--- config.mk ---
export PLATFORM = asap7
export DESIGN_NAME = pc_gen
export DESIGN_NICKNAME = d
export VERILOG_FILES = /design/src/rtl/pc_gen.sv
export SDC_FILE = /design/constraint.sdc
export NUM_CORES = 1
export LEC_CHECK = 0
export CORE_MARGIN = 2
export CORE_UTILIZATION = 40
export CORNER = TC
export DETAILED_ROUTE_END_ITERATION = 8
export DONT_BUFFER_PORTS = 1
export GPL_TIMING_DRIVEN = 0
export PLACE_DENSITY_LB_ADDON = 0.25
export SYNTH_ARGS = -nofsm -noshare
export SYNTH_HDL_FRONTEND = slang
export SYNTH_SLANG_ARGS = --single-unit
--- constraint.sdc ---
# times in ps, capacitances in fF
create_clock -name i_clk -period 590 [get_ports i_clk]
set_input_delay 59 -clock i_clk [delete_from_list [all_inputs] [get_ports i_clk]]
set_output_delay 59 -clock i_clk [all_outputs]
set_load 0.5 [all_outputs]
--- src/rtl/pc_gen.sv ---
// Program-counter generator: sequential fetch, branch/JAL/JALR/trap redirect,
// misaligned-target trap diversion, redirect counter. PC_TRACE_EN adds a redirect trace buffer.
module pc_gen #(
  parameter int unsigned     XLEN         = 32,
  parameter logic [XLEN-1:0] RESET_VECTOR = '0,
  parameter logic [XLEN-1:0] TRAP_VECTOR  = XLEN'(32'h100),
  parameter int unsigned     CNT_W        = 16,
  parameter int unsigned     TRACE_DEPTH  = 8
) (
  input  logic                            i_clk,
  input  logic                            i_rst,
  input  logic                            i_stall,
  input  logic                            i_branch_en,
  input  logic                            i_jal_en,
  input  logic                            i_jalr_en,
  input  logic [XLEN-1:0]                 i_imm,
  input  logic [XLEN-1:0]                 i_rs1,
  input  logic                            i_trap,
  output logic [XLEN-1:0]                 o_pc,
  output logic [XLEN-1:0]                 o_pc_plus4,
  output logic                            o_misaligned,
  output logic [XLEN-1:0]                 o_bad_target,
  output logic [CNT_W-1:0]                o_redirect_cnt
`ifdef PC_TRACE_EN
  ,
  input  logic [$clog2(TRACE_DEPTH)-1:0]  i_trace_idx,
  output logic [XLEN-1:0]                 o_trace_pc,
  output logic [$clog2(TRACE_DEPTH):0]    o_trace_cnt
`endif
);

  localparam int unsigned     IDX_W     = $clog2(TRACE_DEPTH);
  localparam logic [XLEN-1:0] JALR_MASK = ~XLEN'(1);
  localparam logic [CNT_W-1:0] CNT_MAX  = {CNT_W{1'b1}};

  // Trace ring indexing relies on natural pointer wrap.
  if ((TRACE_DEPTH < 2) || ((TRACE_DEPTH & (TRACE_DEPTH - 1)) != 0)) begin : g_bad_depth
    $error("pc_gen: TRACE_DEPTH must be a power of two >= 2");
  end

  logic [XLEN-1:0]  pc_q, pc_d;
  logic [XLEN-1:0]  bad_q, bad_d;
  logic             mis_q, mis_d;
  logic [CNT_W-1:0] cnt_q, cnt_d;

  logic [XLEN-1:0]  pc_plus4;
  logic [XLEN-1:0]  jalr_tgt;
  logic [XLEN-1:0]  rel_tgt;
  logic [XLEN-1:0]  target;
  logic             redirect;
  logic             target_mis;
  logic             record;

  assign pc_plus4 = pc_q + XLEN'(4);
  assign jalr_tgt = (i_rs1 + i_imm) & JALR_MASK;
  assign rel_tgt  = pc_q + i_imm;

  // Next-PC selection: trap > stall > jalr > jal/branch > sequential.
  always_comb begin
    pc_d       = pc_q;
    bad_d      = bad_q;
    mis_d      = 1'b0;
    cnt_d      = cnt_q;
    record     = 1'b0;
    redirect   = i_jalr_en | i_jal_en | i_branch_en;
    target     = i_jalr_en ? jalr_tgt : rel_tgt;
    target_mis = (target[1:0] != 2'b00);

    if (i_trap) begin
      pc_d = TRAP_VECTOR;
    end else if (!i_stall) begin
      if (redirect) begin
        if (target_mis) begin
          pc_d  = TRAP_VECTOR;
          mis_d = 1'b1;
          bad_d = target;
        end else begin
          pc_d   = target;
          record = 1'b1;
          if (cnt_q != CNT_MAX) cnt_d = cnt_q + CNT_W'(1);
        end
      end else begin
        pc_d = pc_plus4;
      end
    end
  end

  always_ff @(posedge i_clk) begin
    if (i_rst) begin
      pc_q  <= RESET_VECTOR;
      bad_q <= '0;
      mis_q <= 1'b0;
      cnt_q <= '0;
    end else begin
      pc_q  <= pc_d;
      bad_q <= bad_d;
      mis_q <= mis_d;
      cnt_q <= cnt_d;
    end
  end

  assign o_pc           = pc_q;
  assign o_pc_plus4     = pc_plus4;
  assign o_misaligned   = mis_q;
  assign o_bad_target   = bad_q;
  assign o_redirect_cnt = cnt_q;

`ifdef PC_TRACE_EN
  logic [XLEN-1:0]  trace_mem [TRACE_DEPTH];
  logic [IDX_W-1:0] wr_ptr_q;
  logic [IDX_W:0]   trace_cnt_q;
  logic [IDX_W-1:0] rd_ptr;

  // Storage carries no reset; the valid count gates every read.
  always_ff @(posedge i_clk) begin
    if (!i_rst && record) trace_mem[wr_ptr_q] <= pc_q;
  end

  always_ff @(posedge i_clk) begin
    if (i_rst) begin
      wr_ptr_q    <= '0;
      trace_cnt_q <= '0;
    end else if (record) begin
      wr_ptr_q <= wr_ptr_q + IDX_W'(1);
      if (trace_cnt_q != (IDX_W + 1)'(TRACE_DEPTH)) trace_cnt_q <= trace_cnt_q + (IDX_W + 1)'(1);
    end
  end

  // Index 0 is the newest entry, one behind the write pointer.
  assign rd_ptr      = wr_ptr_q - IDX_W'(1) - i_trace_idx;
  assign o_trace_pc  = ({1'b0, i_trace_idx} < trace_cnt_q) ? trace_mem[rd_ptr] : '0;
  assign o_trace_cnt = trace_cnt_q;
`else
  logic unused_record;
  assign unused_record = record;
`endif

endmodule
==> reports/metrics.cfg, run 1 <==
[flow_run]
max-cap-violations = 0

[sta]
relSlewSlack_pct = 67.4
post-route-period-util_pct = 97.9
clock.fmax_mhz = 1730
post-route-min-period_ps = 577
setup_viol = 0
tightest_slew_ps = 104
setup_tns_ps = 0
fin_skew_ps = 5.61
slew_viol_final = 0
hold_viol = 0
rsz0062_at_grt = false

[logic_synthesis]
ys.flop_type = DFFHQNx1
syn_area_per_cell_um2 = 0.115
yosysSeqAreaShare_pct = 15.9
syn-instance-count = 1292
ys_types = 41
async_flop_share_pct = 0
synth_area_um2 = 148
yosys_warnings = 1
ys_ff_latch = 81
synth_nets = 1365

[pwr]
irDropWorstVdd_v = 0.00163
netSwitchingPower_uw = 193
p_sw_share_pct = 34.3
clock_power_share_pct = 23.5
p_leak_nw = 137
sequentialPowerShare_pct = 31.5
power_density_nw_per_um2 = 3610
p_int_uw = 369
p_comb_share_pct = 45.0

[worst_hold_path]
hold_path_class = in -> reg

[floorplanning]
rows = 70
fp.dieH_um = 23.3
die_w_um = 23.3
start_util_pct = 40.9
num_io_pins = 184
dieArea_um2 = 541
core-area_um2 = 362

[cts]
hold_buffers = 0
path_clk_slew_ps = 28
cts_buffers = 9
clk_latency_ps = 67
cts-root-buf = BUFx4
ctsHtreeMaxLevel = 3
cts_buffer_depth = 2
cts.sinks = 81
tritoncts = done

[drt]
firstDrtPassIters = 4
drc = 0
viasPerCell = 8.69
drt-initial-drc-count = 293
postRouteAntennaNets = 0
wl_um = 4810
num_vias = 12700
wl_per_cell_um = 3.30

[worst_setup_path]
crit_path_max_fanout = 7
end_kind = output pin
critPathArrivalTime_ps = 518
cp_data_required_time_ps = 531
crit_type = reg -> out
crit_path_start_kind = flip-flop

[global_route]
grt_pass1_vias = 10800
gr-total-overflow = 0
grt_pass1_wl_um = 6710
grt_start_max_net_pins = 14
track_usage_pct = 10.2

[placement]
io_buffers = 0
dp_hpwl_um = 4060
post-place-cells = 1432
gp_congestion = 0.590

[outcome]
outcome = complete, no violations

[cells_and_area]
final_common_cell = AND2x2
layout_common_cells = 128 x AND2x2, 121 x AO21x1, 112 x INVx1
drive_gt1_share_pct = 46.4
nets = 1387
n_antenna_cell = 0
synthToLayoutAreaGrowth_pct = 4.94
fin_cells = 1458

==> kinds of logic (layout without fill, tap and decap cells) <==
group,count (synthesis),count (layout),synth area share [%]
and+or+nand+nor,439,439,27.1
AOI/OAI and AO/OA,393,393,30.6
buffers and inverters,201,227,7.73
xor gates and xnor gates,142,142,15.4
DFF,81,81,15.9
adders and majority gates,36,36,3.28
==> final cells by class <==
cell class / count / area, µm²
Timing Repair Buffer: 11 / 0.962
Clock inverter: 2 / 0.146
Buffer: 89 / 6.58
Sequential cell: 81 / 23.6
Fill cell: 1970 / 207
Tap cell: 140 / 4.08
Clock buffer: 13 / 2.11
Multi-Input combinational cell: 1010 / 113
Inverter: 112 / 4.90
==> worst max-delay path, stage by stage (launching register included) <==
cell and delay, ps:
DFFHQNx2 81, OR4x2 52, OR4x1 50, OR5x1 42
BUFx3 25, OR3x1 41, OR4x1 47, OR5x1 57
NOR2x1 16, XNOR2x2 40
==> layer usage <==
layer  global-route usage [%]  routed length, µm
M3                       21.1               2300
M4                       4.89                685
M5                       2.57                208
M7                          0                  0
M2                       20.9               1620
M6                          0                  5
==> cells in the mapped netlist, types with 12 or more instances <==
library cell	instances	area (µm²)
AOI21x1	18	2.10
AO221x1	38	5.54
XNOR2x2	93	14.9
AND3x1	83	7.26
AO21x1	121	10.6
BUFx2	87	6.34
OAI21x1	29	3.38
OR2x2	45	3.94
XOR2x2	47	7.54
DFFHQNx1	81	23.6
MAJx2	34	4.46
AND4x1	14	1.43
OA21x2	62	6.33
OA211x2	67	7.81
OR3x1	42	3.67
AOI211x1	12	2.10
NOR2x1	32	2.80
AND2x2	128	11.2
AO22x1	15	1.97
OR4x1	26	2.65
INVx1	112	4.90
NAND2x1	47	4.11
==> stage by stage <==
stage / utilization (%) / power [mW] / area [µm²] / worst slack, ps / hold slack, ps
floorplan: - / 0.399 / 148 / 76.6 / 56.3
global placement: 42.1 / 0.435 / 152 / 39.2 / 58.4
detailed placement: 42.1 / 0.436 / 152 / 37.9 / 58.6
CTS: 42.8 / 0.563 / 155 / 6.71 / 7.50
global route: 43.0 / 0.578 / 156 / 0.569 / 5.68
finish: 43.0 / 0.563 / 156 / 12.5 / 8.94
==> timing repair <==
item | in CTS | in global routing
resized for setup | 2 | 0
setup buffers | 2 | 9
endpoints found under the setup margin | 2 | 1
pin swaps | 4 | 7
==> path summary, 6_finish.rpt <==
check                           from                  to  slack (ps)  depth (start not counted)
hold / removal                 i_rst            o_pc[26]           9                          2
hold reg to reg   o_redirect_cnt[15]  o_redirect_cnt[14]          56                          1
setup / recovery             o_pc[2]      o_pc_plus4[31]          13                          9
setup reg to reg             o_pc[0]  o_redirect_cnt[10]          60                         12
==> registers in the layout, summed over array words and instances, names as in the netlist <==
signal / cells
o_pc: 32
o_bad_target: 32
o_misaligned: 1
o_redirect_cnt: 16
==> power by group through the flow <==
stage                     clock (mW)  sequential (mW)  combinational, mW
after global placement             0            0.184              0.251
after floorplan                    0            0.183              0.216
after CTS                      0.132            0.177              0.253
final                          0.132            0.177              0.253
after global routing           0.137            0.178              0.263
after detailed placement           0            0.184              0.252
(Power assumes the default switching activity.)
==> run 2: changes to the inputs <==
--- a/config.mk
+++ b/config.mk
@@ -5,6 +5,7 @@
 export SDC_FILE = /design/constraint.sdc
 export NUM_CORES = 1
 export LEC_CHECK = 0
+export CORE_ASPECT_RATIO = 1.5
 export CORE_MARGIN = 2
 export CORE_UTILIZATION = 40
 export CORNER = TC
==> run 2 against run 1 <==
Compared with the run above:
- combinational power about the same
- global-route usage up 0.12 points
- sequential share of layout area down 0.067 points
- critical path depth unchanged
- clock skew down 2.0 ps
- setup slack worse by 1.5 ps
- clock power up 8%
- critical endpoint unchanged
- highest routed layer unchanged
==> reports/metrics.cfg, run 2 (synthesis results as in run 1) <==
[cells_and_area]
nFillCells = 1986  ; +0.81%
synthToLayoutAreaGrowth_pct = 5.41
drive_gt1_share_pct = 46.1  ; -0.25 points
nets = 1381  ; -0.43%
n_antenna_cell = 0  ; unchanged
final_common_cell = AND2x2
layout_common_cells = 128 x AND2x2, 121 x AO21x1, 112 x INVx1
final_cell_area_um2 = 156  ; +0.44%
utilization_pct = 43.0  ; about the same

[floorplanning]
start_util_pct = 40.8  ; -0.15 points
rows = 86  ; +23%
dieArea_um2 = 544  ; +0.59%
die_w_um = 19.7  ; -15%
fp.dieH_um = 27.6  ; +19%
num_io_pins = 184  ; unchanged
core-area_um2 = 364  ; +0.36%

[global_route]
track_usage_pct = 10.3  ; +0.12 points
grt_pass1_vias = 10800  ; +0.44%
grt_pass1_wl_um = 6820  ; +1.7%
grt_start_max_net_pins = 14  ; unchanged
gr-total-overflow = 0  ; unchanged

[drt]
wl_m4_um = 599  ; -13%
postRouteAntennaNets = 0  ; unchanged
firstDrtPassIters = 4  ; unchanged
routed-wl-m3_um = 2580  ; +12%
drc = 0  ; unchanged
top_layer_used = M6
viasPerCell = 8.33  ; -4.1%
num_vias = 12400  ; -2.4%
wl_um = 4910  ; +2.0%
wl_per_cell_um = 3.31  ; +0.17%
drt-initial-drc-count = 332  ; +13%
m2_length_um = 1520  ; -5.6%

[cts]
clk_latency_ps = 56  ; -11 ps
cts-root-buf = BUFx8
cts_buffers = 9  ; unchanged
tritoncts = done
cts_buffer_depth = 2  ; unchanged
ctsHtreeMaxLevel = 3  ; unchanged
cts.sinks = 81  ; unchanged
path_clk_slew_ps = 17  ; -11 ps

[sta]
hold_slack_ps = 22.0  ; +13.0 ps
clock.fmax_mhz = 1730  ; -0.25%
post-route-period-util_pct = 98.1  ; +0.25 points
tightest_slew_ps = 94.6  ; -9.72 ps
setup_tns_ps = 0  ; unchanged
relSlewSlack_pct = 70.4  ; +3.0 points
fin_skew_ps = 3.57  ; -2.04 ps
setup_viol = 0  ; unchanged
slew_viol_final = 0  ; unchanged
rsz0062_at_grt = false
post-route-min-period_ps = 579  ; +1.46 ps
hold_viol = 0  ; unchanged

[placement]
gp_congestion = 0.591  ; about the same
io_buffers = 0  ; unchanged
dp_hpwl_um = 4170  ; +2.7%
dpl_cell_area_um2 = 153  ; +0.61%

[worst_hold_path]
hold_path_class = in -> reg

[worst_setup_path]
end_kind = output pin
crit_type = reg -> out
critPathArrivalTime_ps = 520  ; about the same
cp_data_required_time_ps = 531  ; about the same
crit_path_max_fanout = 7  ; unchanged
crit_path_start_kind = flip-flop

[pwr]
power_density_nw_per_um2 = 3680  ; +1.9%
irDropWorstVdd_v = 0.00116  ; -29%
p_leak_nw = 137  ; -0.61%

[flow_run]
max-cap-violations = 0  ; unchanged

[outcome]
outcome = complete, no violations

==> run 2: cell types whose count changed in the layout (fill, tap and decap cells not counted) <==
cell	delta
BUFx8	+9
BUFx2	+1
BUFx24	-1
BUFx3	-6
INVx5	+1
BUFx4	-9
BUFx4f	-1
==> run 2: final timing paths <==
kind                                            to  slack, ps          startpoint  depth (start not counted)
worst max-delay path                o_pc_plus4[31]         11             o_pc[2]                          9
worst min register to register  o_redirect_cnt[14]         60  o_redirect_cnt[15]                          1
worst max register to register            o_pc[29]         62             o_pc[2]                         12
worst min-delay path              o_bad_target[31]         22           i_imm[31]                          2
==> run 2: per-stage QoR <==
| stage | setup slack (ps) | std cells | total power, mW |
|---|---|---|---|
| after floorplan | 76.6 | 1292 | 0.399 |
| after global placement | 44.8 | 1464 | 0.437 |
| after detailed placement | 43.6 | 1464 | 0.439 |
| after CTS | 0.297 | 1480 | 0.576 |
| after global routing | 1.40 | 1484 | 0.591 |
| final | 11.1 | 1484 | 0.576 |
==> run 2: area by class of cell <==
type / instances / area [µm²] / share of cell area [%]
Buffer: 89 / 6.58 / 4.21
Clock buffer: 12 / 2.29 / 1.46
Clock inverter: 3 / 0.248 / 0.159
Inverter: 112 / 4.90 / 3.13
Multi-Input combinational cell: 1010 / 113 / 72.4
Sequential cell: 81 / 23.6 / 15.1
Tap cell: 172 / 5.02 / 3.21
Timing Repair Buffer: 5 / 0.437 / 0.280
==> run 2: per-layer routing <==
metal  track usage [%]  vias to the layer above
M7                   0                        -
M6                   0                        0
M5                2.72                        2
M4                5.13                      144
M3                23.5                      741
M2                18.4                     6892
M1                   -                     4589
==> run 2: worst max-delay path, cell delays in order, from the launching register on <==
cell and delay [ps]:
DFFHQNx2 77, OR4x2 60, OR4x1 47, OR5x1 50, BUFx3 26, OR3x1 40
OR4x1 47, OR5x1 60, NOR2x1 16, XNOR2x2 39
==> run 2: power by group <==
group          total [mW]  internal [mW]  switching, mW
Combinational       0.255          0.125          0.131
Clock               0.142         0.0799         0.0623
Sequential          0.179          0.174        0.00495
Total               0.576          0.378          0.198
==> run 2: what timing repair did <==
item                       CTS  global route
pin swaps                    2             2
hold buffers                 0             0
setup endpoints to repair    1             1
setup buffers                1             4
gates resized for setup      2             0
==> run 3: changes to the inputs <==
--- a/config.mk
+++ b/config.mk
@@ -5,14 +5,16 @@
 export SDC_FILE = /design/constraint.sdc
 export NUM_CORES = 1
 export LEC_CHECK = 0
-export CORE_ASPECT_RATIO = 1.5
+export CORE_ASPECT_RATIO = 1.2
 export CORE_MARGIN = 2
 export CORE_UTILIZATION = 40
 export CORNER = TC
 export DETAILED_ROUTE_END_ITERATION = 8
 export DONT_BUFFER_PORTS = 1
+export GPL_ROUTABILITY_DRIVEN = 0
 export GPL_TIMING_DRIVEN = 0
 export PLACE_DENSITY_LB_ADDON = 0.25
+export RECOVER_POWER = 25
 export SYNTH_ARGS = -nofsm -noshare
 export SYNTH_HDL_FRONTEND = slang
 export SYNTH_SLANG_ARGS = --single-unit
==> run 3 against run 2 <==
Compared with the run above:
- count of clock-buffer cells in the layout unchanged
- routed wire length rose by 1.8%
- clock skew grew 1.6 ps
- clock power decreased by 18%
- global-route usage is 0.26 points higher
- setup slack gained 4.9 ps
- worst hold slack worse by 15 ps
- combinational power is essentially flat
- sequential cell count did not move
- first-iteration DRC count is 16% lower
- register-to-register slack better by 3 ps
- utilization is 0.35 points lower
- critical endpoint unchanged
- largest power group unchanged
==> reports/metrics.cfg, run 3 (synthesis results as in run 1) <==
[cells_and_area]
nFillCells = 2016  ; +1.5%
synthToLayoutAreaGrowth_pct = 4.57
drive_gt1_share_pct = 46.1  ; unchanged
nets = 1380  ; -0.072%
final_common_cell = AND2x2
n_antenna_cell = 0  ; unchanged
layout_common_cells = 128 x AND2x2, 121 x AO21x1, 112 x INVx1

[worst_setup_path]
crit_path_max_fanout = 7  ; unchanged
critPathArrivalTime_ps = 515  ; -5 ps
slowest_stage = DFFHQNx2
r2r_end = o_pc[29]
cp_cell_sequence = OR4x2, OR4x1, OR5x1, BUFx3, OR3x1, OR4x1, OR5x1, NOR2x1, XNOR2x2
crit_type = reg -> out
reg2regPathDepth = 12  ; unchanged
crit_path_start_kind = flip-flop
cpPeakStageDelay_ps = 80  ; +4 ps
end_kind = output pin
r2r-start = o_pc[2]
cp_data_required_time_ps = 531  ; about the same
worst-r2r-setup-slack_ps = 64  ; +3 ps

[sta]
relSlewSlack_pct = 71.8  ; +1.4 points
fin_skew_ps = 5.19  ; +1.62 ps
slew_viol_final = 0  ; unchanged
timing.final.ws_setup_ps = 16.0  ; +4.89 ps
setup_viol = 0  ; unchanged
post-route-min-period_ps = 574  ; -4.89 ps
rsz0062_at_grt = false
hold_viol = 0  ; unchanged
tightest_slew_ps = 90.3  ; -4.37 ps
post-route-period-util_pct = 97.3  ; -0.83 points
setup_tns_ps = 0  ; unchanged
clock.fmax_mhz = 1740  ; +0.85%

[placement]
dp_worst_setup_slack_ps = 39.4  ; -4.23 ps
dp_hpwl_um = 4160  ; -0.21%
io_buffers = 0  ; unchanged

[floorplanning]
dieArea_um2 = 542  ; -0.47%
die_w_um = 21.6  ; +9.4%
rows = 77  ; -10%
num_io_pins = 184  ; unchanged
fp.dieH_um = 25.1  ; -9.0%
core-area_um2 = 364  ; about the same
start_util_pct = 40.8  ; about the same

[drt]
top_layer_used = M5
num_vias = 12700  ; +2.7%
viasPerCell = 8.67  ; +4.0%
firstDrtPassIters = 5  ; +1
wl_per_cell_um = 3.41  ; +3.0%
drc = 0  ; unchanged
m2_length_um = 1600  ; +4.9%
drt-initial-drc-count = 279  ; -16%
wl_um = 4990  ; +1.8%
routed-wl-m3_um = 2520  ; -2.6%
wl_m4_um = 648  ; +8.2%
postRouteAntennaNets = 0  ; unchanged

[cts]
tritoncts = done
cts.sinks = 81  ; unchanged
path_clk_slew_ps = 28  ; +11 ps
hold_buffers = 0  ; unchanged
cts-root-buf = BUFx4
ctsHtreeMaxLevel = 3  ; unchanged
clk_latency_ps = 68  ; +12 ps
cts_buffers = 9  ; unchanged
cts_buffer_depth = 2  ; unchanged

[pwr]
p_leak_nw = 135  ; -0.93%
p_sw_share_pct = 36.4  ; +2.0 points
irDropWorstVdd_v = 0.00165  ; +42%
p_int_uw = 349  ; -7.6%
netSwitchingPower_uw = 200  ; +1.0%
sequentialPowerShare_pct = 32.3  ; +1.3 points
clock_power_share_pct = 21.2  ; -3.5 points
p_comb_share_pct = 46.6  ; +2.3 points
power_uw = 549  ; -4.6%
power_density_nw_per_um2 = 3540  ; -3.8%

[worst_hold_path]
hold_depth = 2  ; unchanged
hold_path_class = in -> reg
min_to = o_bad_target[31]
min_from = i_imm[31]

[global_route]
grt_start_max_net_pins = 15  ; +1
grt_pass1_vias = 11100  ; +2.5%
track_usage_pct = 10.6  ; +0.26 points
gr-total-overflow = 0  ; unchanged
grt_pass1_wl_um = 6990  ; +2.4%

[outcome]
outcome = complete, no violations

[flow_run]
max-cap-violations = 0  ; unchanged

-- run 3: changes by cell type in the layout (fill, tap and decap cells not counted) --
cell and delta:
BUFx2 -1, INVx3 -1, BUFx24 -1, BUFx3 -1
BUFx4 +9, BUFx8 -9, BUFx10 +2, INVx5 +2
-- run 3: cell type report --
type                       instances  area, µm²  share of cell area (%)
sequential                        81       23.6                    15.2
timing repair buffer               4      0.350                   0.226
buffer                            89       6.58                    4.24
clock inverter                     4      0.379                   0.244
multi-input combinational       1010        113                    73.0
clock buffer                      12       1.53                   0.987
inverter                         112       4.90                    3.16
tap                              154       4.49                    2.89
-- run 3: repair_timing --
action | in CTS | in global routing
hold endpoints to repair | 0 | 0
gates resized for setup | 2 | 0
setup buffers | 3 | 1
endpoints found under the setup margin | 2 | 1
pin swaps | 3 | 2
-- run 3: how the worst max path moves through the flow --
| stage | startpoint | to |
|---|---|---|
| global placement | o_pc[2] | o_pc[31] |
| floorplan | o_pc[2] | o_pc_plus4[31] |
| CTS | o_pc[2] | o_pc_plus4[31] |
| global route | o_pc[2] | o_pc_plus4[31] |
| detailed placement | o_pc[2] | o_pc[31] |
| finish | o_pc[2] | o_pc_plus4[31] |
-- run 3: metrics by stage --
stage	utilization [%]	hold slack [ps]	area (µm²)	std cells
after detailed placement	42.0	58.3	153	1446
after CTS	42.6	6.30	155	1465
after global placement	42.0	57.8	153	1446
final	42.6	6.52	155	1466
after floorplan	-	56.3	148	1292
after global routing	42.6	3.82	155	1466
-- run 3: power groups by stage --
stage / clock network, mW / registers, mW / logic, mW
after floorplan: 0 / 0.183 / 0.216
after global placement: 0 / 0.184 / 0.253
after detailed placement: 0 / 0.184 / 0.254
after CTS: 0.115 / 0.177 / 0.255
after global routing: 0.121 / 0.178 / 0.265
final: 0.116 / 0.177 / 0.256
-- run 3: layer usage --
metal  vias up  track usage (%)
M1        4588                -
M2        7028             20.4
M3         929             22.9
M4         159             5.11
M5           0             2.93
M6           0                0
M7           -                0
-- run 3: worst max-delay path: cells and delay by family (launching register included) --
kind | cells | cell delay [ps]
AND/OR/NAND/NOR | 7 | 298
flip-flops | 1 | 80
XOR/XNOR | 1 | 40
buffers and inverters | 1 | 25
